**config.mk**
```make
export PLATFORM = ihp-sg13g2
export DESIGN_NAME = serial_pattern_tx
export DESIGN_NICKNAME = d
export VERILOG_FILES = /design/src/rtl/serial_pattern_tx.sv
export SDC_FILE = /design/constraint.sdc
export NUM_CORES = 1
export LEC_CHECK = 0
export BUFFER_PORTS_ARGS = -buffer_cell sg13g2_buf_2
export CAP_MARGIN = 20
export CORE_MARGIN = 24
export CORE_UTILIZATION = 55
export CTS_CLUSTER_SIZE = 5
export DETAILED_ROUTE_END_ITERATION = 6
export PLACE_DENSITY = 0.8
export SETUP_SLACK_MARGIN = 0.3
export SKIP_CTS_REPAIR_TIMING = 1
export SYNTH_ARGS = -nofsm -noshare
export SYNTH_HDL_FRONTEND = slang
export SYNTH_SLANG_ARGS = --single-unit
```
**constraint.sdc**
```tcl
create_clock -name Clock -period 1.35 [get_ports Clock]
set_input_delay 0.2025 -clock Clock [delete_from_list [all_inputs] [get_ports Clock]]
set_output_delay 0.2025 -clock Clock [all_outputs]
set_load 0.01 [all_outputs]
```
**src/rtl/serial_pattern_tx.sv**
```systemverilog
// serial_pattern_tx: MSB-first frame serializer that predicts two-consecutive-ones detector hits
module serial_pattern_tx #(
  parameter int WIDTH = 8
) (
  input  logic             Clock,
  input  logic             Reset,
  input  logic             start,
  input  logic [WIDTH-1:0] data,
  input  logic [3:0]       len,
  output logic             w,
  output logic             w_valid,
  output logic             busy,
  output logic             done,
  output logic [3:0]       hit_count
);
  typedef enum logic [1:0] {IDLE = 2'd0, SHIFT = 2'd1, DONE = 2'd2} state_t;
  state_t state;
  logic [WIDTH-1:0] sr;
  logic [3:0] cnt, eff_len;
  logic prev, last;
  always_comb eff_len = (len == 4'd0 || len > 4'(WIDTH)) ? 4'(WIDTH) : len;
  always_comb last = cnt == 4'd1;
  always_ff @(posedge Clock)
    if (Reset) begin
      state <= IDLE;
      sr <= '0;
      cnt <= '0;
      prev <= 1'b0;
      w <= 1'b0;
      w_valid <= 1'b0;
      busy <= 1'b0;
      done <= 1'b0;
      hit_count <= '0;
    end else
      case (state)
        IDLE: if (start) begin
          state <= SHIFT;
          w <= data[WIDTH-1];
          sr <= data << 1;
          cnt <= eff_len;
          prev <= 1'b0;
          hit_count <= '0;
          w_valid <= 1'b1;
          busy <= 1'b1;
        end
        SHIFT: begin
          hit_count <= (w && prev && hit_count != 4'hf) ? hit_count + 4'd1 : hit_count;
          prev <= w;
          cnt <= cnt - 4'd1;
          sr <= sr << 1;
          w <= last ? 1'b0 : sr[WIDTH-1];
          w_valid <= !last;
          done <= last;
          state <= last ? DONE : SHIFT;
        end
        DONE: begin
          state <= IDLE;
          busy <= 1'b0;
          done <= 1'b0;
        end
        default: begin
          state <= IDLE;
          w <= 1'b0;
          w_valid <= 1'b0;
          busy <= 1'b0;
          done <= 1'b0;
        end
      endcase
endmodule

```
==> results of run 1 <==
==> registers in the layout, summed over array words and instances, names as in the netlist <==
register	cells
busy	1
cnt	4
done	1
hit_count	4
prev	1
sr	7
state	2
w	1
w_valid	1
==> worst max-delay path, delay by kind of cell (launching register included) <==
kind                   cells  cell delay, ns
AND/OR/NAND/NOR            3            0.34
flip-flops                 1            0.22
multiplexers               1            0.15
buffers and inverters      1            0.16
==> final cells by class <==
| type | count | area (µm²) | area share (%) |
|---|---|---|---|
| Sequential cell | 22 | 1080 | 41.6 |
| Multi-Input combinational cell | 99 | 991 | 38.2 |
| Timing Repair Buffer | 31 | 270 | 10.4 |
| Tie cell | 22 | 160 | 6.16 |
| Clock buffer | 5 | 45.4 | 1.75 |
| Inverter | 7 | 38.1 | 1.47 |
| Clock inverter | 2 | 10.9 | 0.420 |
==> routing by layer <==
metal / wire length [µm] / track usage, % / vias up
Metal5: 0 / 0 / -
Metal4: 141 / 0.153 / 0
Metal3: 1550 / 6.96 / 38
Metal2: 2310 / 12.7 / 446
Metal1: - / - / 559
==> metrics by stage <==
step	setup WS, ns	hold WS (ns)	util (%)	instances	total power, µW
after floorplan	0.489	0.289	-	156	1100
after global placement	0.371	0.301	65.7	179	1130
after detailed placement	0.310	0.302	65.7	179	1140
after CTS	0.296	0.167	67.1	186	1350
after global routing	0.276	0.150	67.7	188	1400
final	0.366	0.162	67.7	188	1350
==> cell families (layout without fill, tap and decap cells) <==
group           Yosys count  in the layout  share of synthesized area, %
mux                       8              8                          6.49
compound gates           23             23                          10.1
buf+inv                  13             45                          7.14
simple gates             68             68                          27.8
flops                    22             22                          48.2
other cells               1             22                         0.325
==> how the worst max path moves through the flow <==
| stage | from | endpoint | slack [ns] |
|---|---|---|---|
| 6_report | state[1]$_SDFFE_PP0P_ | sr[5]$_SDFFE_PP0P_ | 0.37 |
| 5_1_grt | state[0]$_SDFFE_PP0P_ | hit_count[0]$_SDFFE_PP0P_ | 0.28 |
| 4_1_cts | state[0]$_SDFFE_PP0P_ | hit_count[0]$_SDFFE_PP0P_ | 0.30 |
| 3_5_place_dp | state[0]$_SDFFE_PP0P_ | hit_count[0]$_SDFFE_PP0P_ | 0.31 |
| 3_3_place_gp | start | cnt[1]$_SDFFE_PP0P_ | 0.37 |
| 2_1_floorplan | state[0]$_SDFFE_PP0P_ | hit_count[0]$_SDFFE_PP0P_ | 0.49 |
==> synth_stat cells <==
cell       n
nand2b_2   1
and2_1     6
mux2_1     8
a21oi_1   10
buf_2      1
or3_1      1
or2_1      3
nor2_1    24
nand3b_1   2
buf_16     1
tiehi      1
nor2_2     1
inv_1      7
or4_1      1
o21ai_1    6
nand2b_1   3
nor3_1    10
nor4_2     1
dfrbpq_1  22
and3_1     1
a21oi_2    1
nor4_1     2
nand2_1    4
nand3_1    1
nand4_1    2
nor2b_2    2
a22oi_1    6
buf_8      1
nor2b_1    3
buf_4      3
==> power breakdown <==
group / switching (µW) / internal, µW
Combinational: 92.4 / 82.7
Clock: 139 / 78.6
Sequential: 23.1 / 930
Total: 255 / 1090
==> metrics.yaml, run 1 <==
outcome:
  status: "completed"
clock_network:
  clock_sinks: 22
  cts_tree: "built"
  root_buffer: "buf_2"
  cts.path.max_buffers: 2
  clk_latency_ns: 0.20
  cts_made_buffers: 5
  cts_max_level: 2
  path_clk_slew_ns: 0.07
floorplan:
  taps: 0
  core_area_um2: 3830
  die_w_um: 112
  initial_utilization_pct: 58.3
  dieArea_um2: 12500
  rows: 16
  die_h_um: 112
  num_io_pins: 23
detailed_routing:
  route.detailed.wl_per_inst_um: 21.3
  route.detailed.drc: 0
  drtIter0Drc: 123
  viasPerCell: 5.55
  ant_nets: 0
  vias: 1043
  dr.pass1.iters: 4
  routed_wl_um: 4000
worst_setup_path:
  worst_setup_path_start_kind: "flop"
  cp_max_fo: 7
  crit_type: "flop to flop"
  cp.arrival_ns: 1.05
  r2r_end: "sr[5]$_SDFFE_PP0P_"
  cp_cell_sequence: "nand2b_2 > buf_2 > mux2_1 > nor2_1 > nor3_1"
  rrSetupSlack_ns: 0.37
  rr_worst_depth: 5
  worstSetupEndpointType: "flop"
  required_ns: 1.41
  worstReg2RegStart: "state[1]$_SDFFE_PP0P_"
  cpPeakStageDelay_ns: 0.22
  crit_slowest_cell: "dfrbpq_1"
layout:
  fin_nets: 203
  area_growth_pct: 16.0
  final_cell_area_um2: 2590
  final_cell_mix: "buf_2, nor2_1, dfrbpq_1, tiehi"
  layout_commonest_cell: "buf_2"
  diodes: 0
  fill_cells: 198
  drive_above_1_share_pct: 19.1
placement:
  placed_cell_area_um2: 2520
  gp_congestion: 0.473
  hpwl_um: 3160
  numPortBuffers: 22
worst_hold_path:
  hp-class: "input port to flop"
  whs_endpoint: "hit_count[3]$_SDFFE_PP0P_"
  min_path_cells: 2
  worstHoldStart: "Reset"
synthesis:
  ys_types: 30
  ys.warnings.count: 1
  synth_cells: 135
  synthTopCellsByArea: "dfrbpq_1, nor2_1, mux2_1, a21oi_1, nor3_1"
  ys_ff_latch: 22
  synth.yosys.seq_area_share_pct: 48.2
  netlist_area_um2: 2240
  synth_top_area_share_pct: 48.2
  synth.avg_cell_area_um2: 16.6
  yosysTopAreaCell: "dfrbpq_1"
pwr:
  p_per_area_nw_per_um2: 519
  vdd_drop_max_mv: 3.31
  power.leakage_uw: 0.0877
timing:
  fmax_mhz: 1020
  drv_fanout: 0
  hold_violations: 0
  period_share_pct: 72.9
  worst_clock_skew_ns: 0.00917
  tns_ns: 0
  rsz0062_at_grt: "yes"
  setup_viol: 0
  period_needed_ns: 0.984
  max_slew_margin_pct: 93.2
  worstMarginPinSlew_ns: 0.170
  slew_violations: 0
job:
  maxCapViolCount: 0
global_routing:
  antenna_found_initial: 0
  grt_max_degree: 9
  grt_pass1_vias: 1076
  grt_usage_pct: 4.77
  overflow: 0
  grt_pass1_wl_um: 6570
(Power assumes the default switching activity.)
==> run 2, diff against run 1 <==
==> constraint.sdc (replaced) <==
create_clock -name Clock -period 0.93 [get_ports Clock]
set_input_delay 0.1395 -clock Clock [delete_from_list [all_inputs] [get_ports Clock]]
set_output_delay 0.1395 -clock Clock [all_outputs]
set_load 0.01 [all_outputs]
==> run 2 against run 1 <==
Effect of this change:
- sequential power increased by 47%
- global-route usage about the same
- routed wire length increased by 13%
- sequential share of layout area decreased by 5.6 points
- die area unchanged
- clock-buffer cell count increased by 1
- sequential cell count unchanged
- hold slack got worse by 0.063 ns
- utilization increased by 12 points
- critical endpoint is now sr[2]$_SDFFE_PP0P_
- largest cell class unchanged
- largest power group unchanged
- highest routed layer unchanged
==> metrics.yaml, run 2 (synthesized netlist as in run 1, its figures left out) <==
clock_network:
  cts.path.max_buffers: 2  # unchanged
  cts_made_buffers: 5  # unchanged
  root_buffer: "buf_2"
  cts_tree: "built"
  clk_latency_ns: 0.21  # about the same
  path_clk_slew_ns: 0.07  # about the same
  clock_sinks: 22  # unchanged
  cts_max_level: 2  # unchanged
detailed_routing:
  viasPerCell: 5.45  # -1.8%
  dr.pass1.iters: 4  # unchanged
  ant_nets: 0  # unchanged
  drtIter0Drc: 98  # -20%
  routed_wl_um: 4530  # +13%
  vias: 1166  # +12%
  route.detailed.drc: 0  # unchanged
  wl_metal2_um: 2410  # +4.6%
  dr_wl_metal3_um: 1930  # +24%
  wl_metal4_um: 191  # +35%
  route.detailed.wl_per_inst_um: 21.2  # -0.51%
worst_setup_path:
  required_ns: 1.01  # -0.40 ns
  crit_type: "flop to flop"
  cp.arrival_ns: 0.95  # -0.10 ns
  worstSetupEndpointType: "flop"
  cp_max_fo: 6  # -1
  worst_setup_path_start_kind: "flop"
layout:
  largest_reg_flops: 7  # unchanged
  instances_no_fill: 214  # +14%
  fill_cells: 156  # -21%
  area_growth_pct: 36.3
  layout_commonest_cell: "buf_1"
  drive_above_1_share_pct: 31.8  # +13 points
  final_cell_mix: "buf_1, buf_2, tiehi"
  fin_nets: 228  # +12%
  diodes: 0  # unchanged
  top_register: "sr"
  top_regs: "sr x7, cnt x4, hit_count x4"
worst_hold_path:
  hp-class: "input port to flop"
floorplan:
  rows: 16  # unchanged
  die_h_um: 112  # unchanged
  initial_utilization_pct: 58.3  # unchanged
  die_w_um: 112  # unchanged
  taps: 0  # unchanged
  num_io_pins: 23  # unchanged
  core_area_um2: 3830  # unchanged
  dieArea_um2: 12500  # unchanged
placement:
  hpwl_um: 3160  # about the same
  numPortBuffers: 22  # unchanged
  place_worst_setup_slack_ns: 0.0567  # -0.253 ns
  gp_congestion: 0.493  # +4.3%
  post-place-cells: 184  # +2.8%
timing:
  max_slew_margin_pct: 93.7  # +0.50 points
  fin_ws_ns: 0.0614  # -0.304 ns
  worstMarginPinSlew_ns: 0.158  # -0.0126 ns
  period_needed_ns: 0.869  # -0.116 ns
  rsz0062_at_grt: "yes"
  hold_violations: 0  # unchanged
  slew_violations: 0  # unchanged
  fmax_mhz: 1150  # +13%
  drv_fanout: 0  # unchanged
  period_share_pct: 93.4  # +20 points
  setup_viol: 0  # unchanged
  hold_slack_ns: 0.0988  # -0.0629 ns
  tns_ns: 0  # unchanged
  worst_clock_skew_ns: 0.00966  # +0.000487 ns
outcome:
  status: "completed"
job:
  maxCapViolCount: 0  # unchanged
pwr:
  power.leakage_uw: 0.0740  # -16%
  vdd_drop_max_mv: 4.81  # +45%
  p_per_area_nw_per_um2: 685  # +32%
global_routing:
  grt_pass1_wl_um: 6520  # -0.76%
  overflow: 0  # unchanged
  grt_pass1_vias: 1052  # -2.2%
  grt_max_degree: 9  # unchanged
  antenna_found_initial: 0  # unchanged
  grt_usage_pct: 4.72  # -0.050 points
run 2: final timing paths:
kind	start	endpoint	slack, ns	cells after the start
max	state[1]$_SDFFE_PP0P_	sr[2]$_SDFFE_PP0P_	0.06	5
min	Reset	hit_count[0]$_SDFFE_PP0P_	0.1	2
max reg2reg	state[1]$_SDFFE_PP0P_	sr[2]$_SDFFE_PP0P_	0.06	5
min reg2reg	sr[4]$_SDFFE_PP0P_	sr[4]$_SDFFE_PP0P_	0.33	2
run 2: critical path, stage by stage, from the launching register on:
cell and delay [ns]:
dfrbpq_2 0.21, nand2b_2 0.10, buf_4 0.12, mux2_1 0.16
nor2_1 0.10, nor3_2 0.06
run 2: layer usage:
metal / vias to the layer above / track usage (%) / part of all wire, %
Metal1: 617 / - / -
Metal2: 512 / 11.9 / 53
Metal3: 37 / 7.39 / 43
Metal4: 0 / 0.153 / 4.2
Metal5: - / 0 / 0
run 2: area by class of cell:
| type | count | area, µm² | share of cell area (%) |
|---|---|---|---|
| Multi-Input combinational cell | 99 | 1060 | 34.8 |
| Inverter | 7 | 39.9 | 1.31 |
| Clock inverter | 2 | 10.9 | 0.357 |
| Tie cell | 22 | 160 | 5.24 |
| Sequential cell | 22 | 1100 | 36.0 |
| Clock buffer | 6 | 52.6 | 1.73 |
| Timing Repair Buffer | 56 | 628 | 20.6 |
run 2: power breakdown:
group / internal [µW] / switching (µW)
logic: 190 / 162
clock network: 126 / 211
registers: 1360 / 38.8
run 2: stage by stage:
step           area [µm²]  total power (µW)  util (%)
2_1_floorplan        2430              1620         -
3_3_place_gp         2580              1660      67.4
3_5_place_dp         2580              1670      67.4
4_1_cts              2650              1990      69.1
5_1_grt              3050              2180      79.5
6_report             3050              2090      79.5
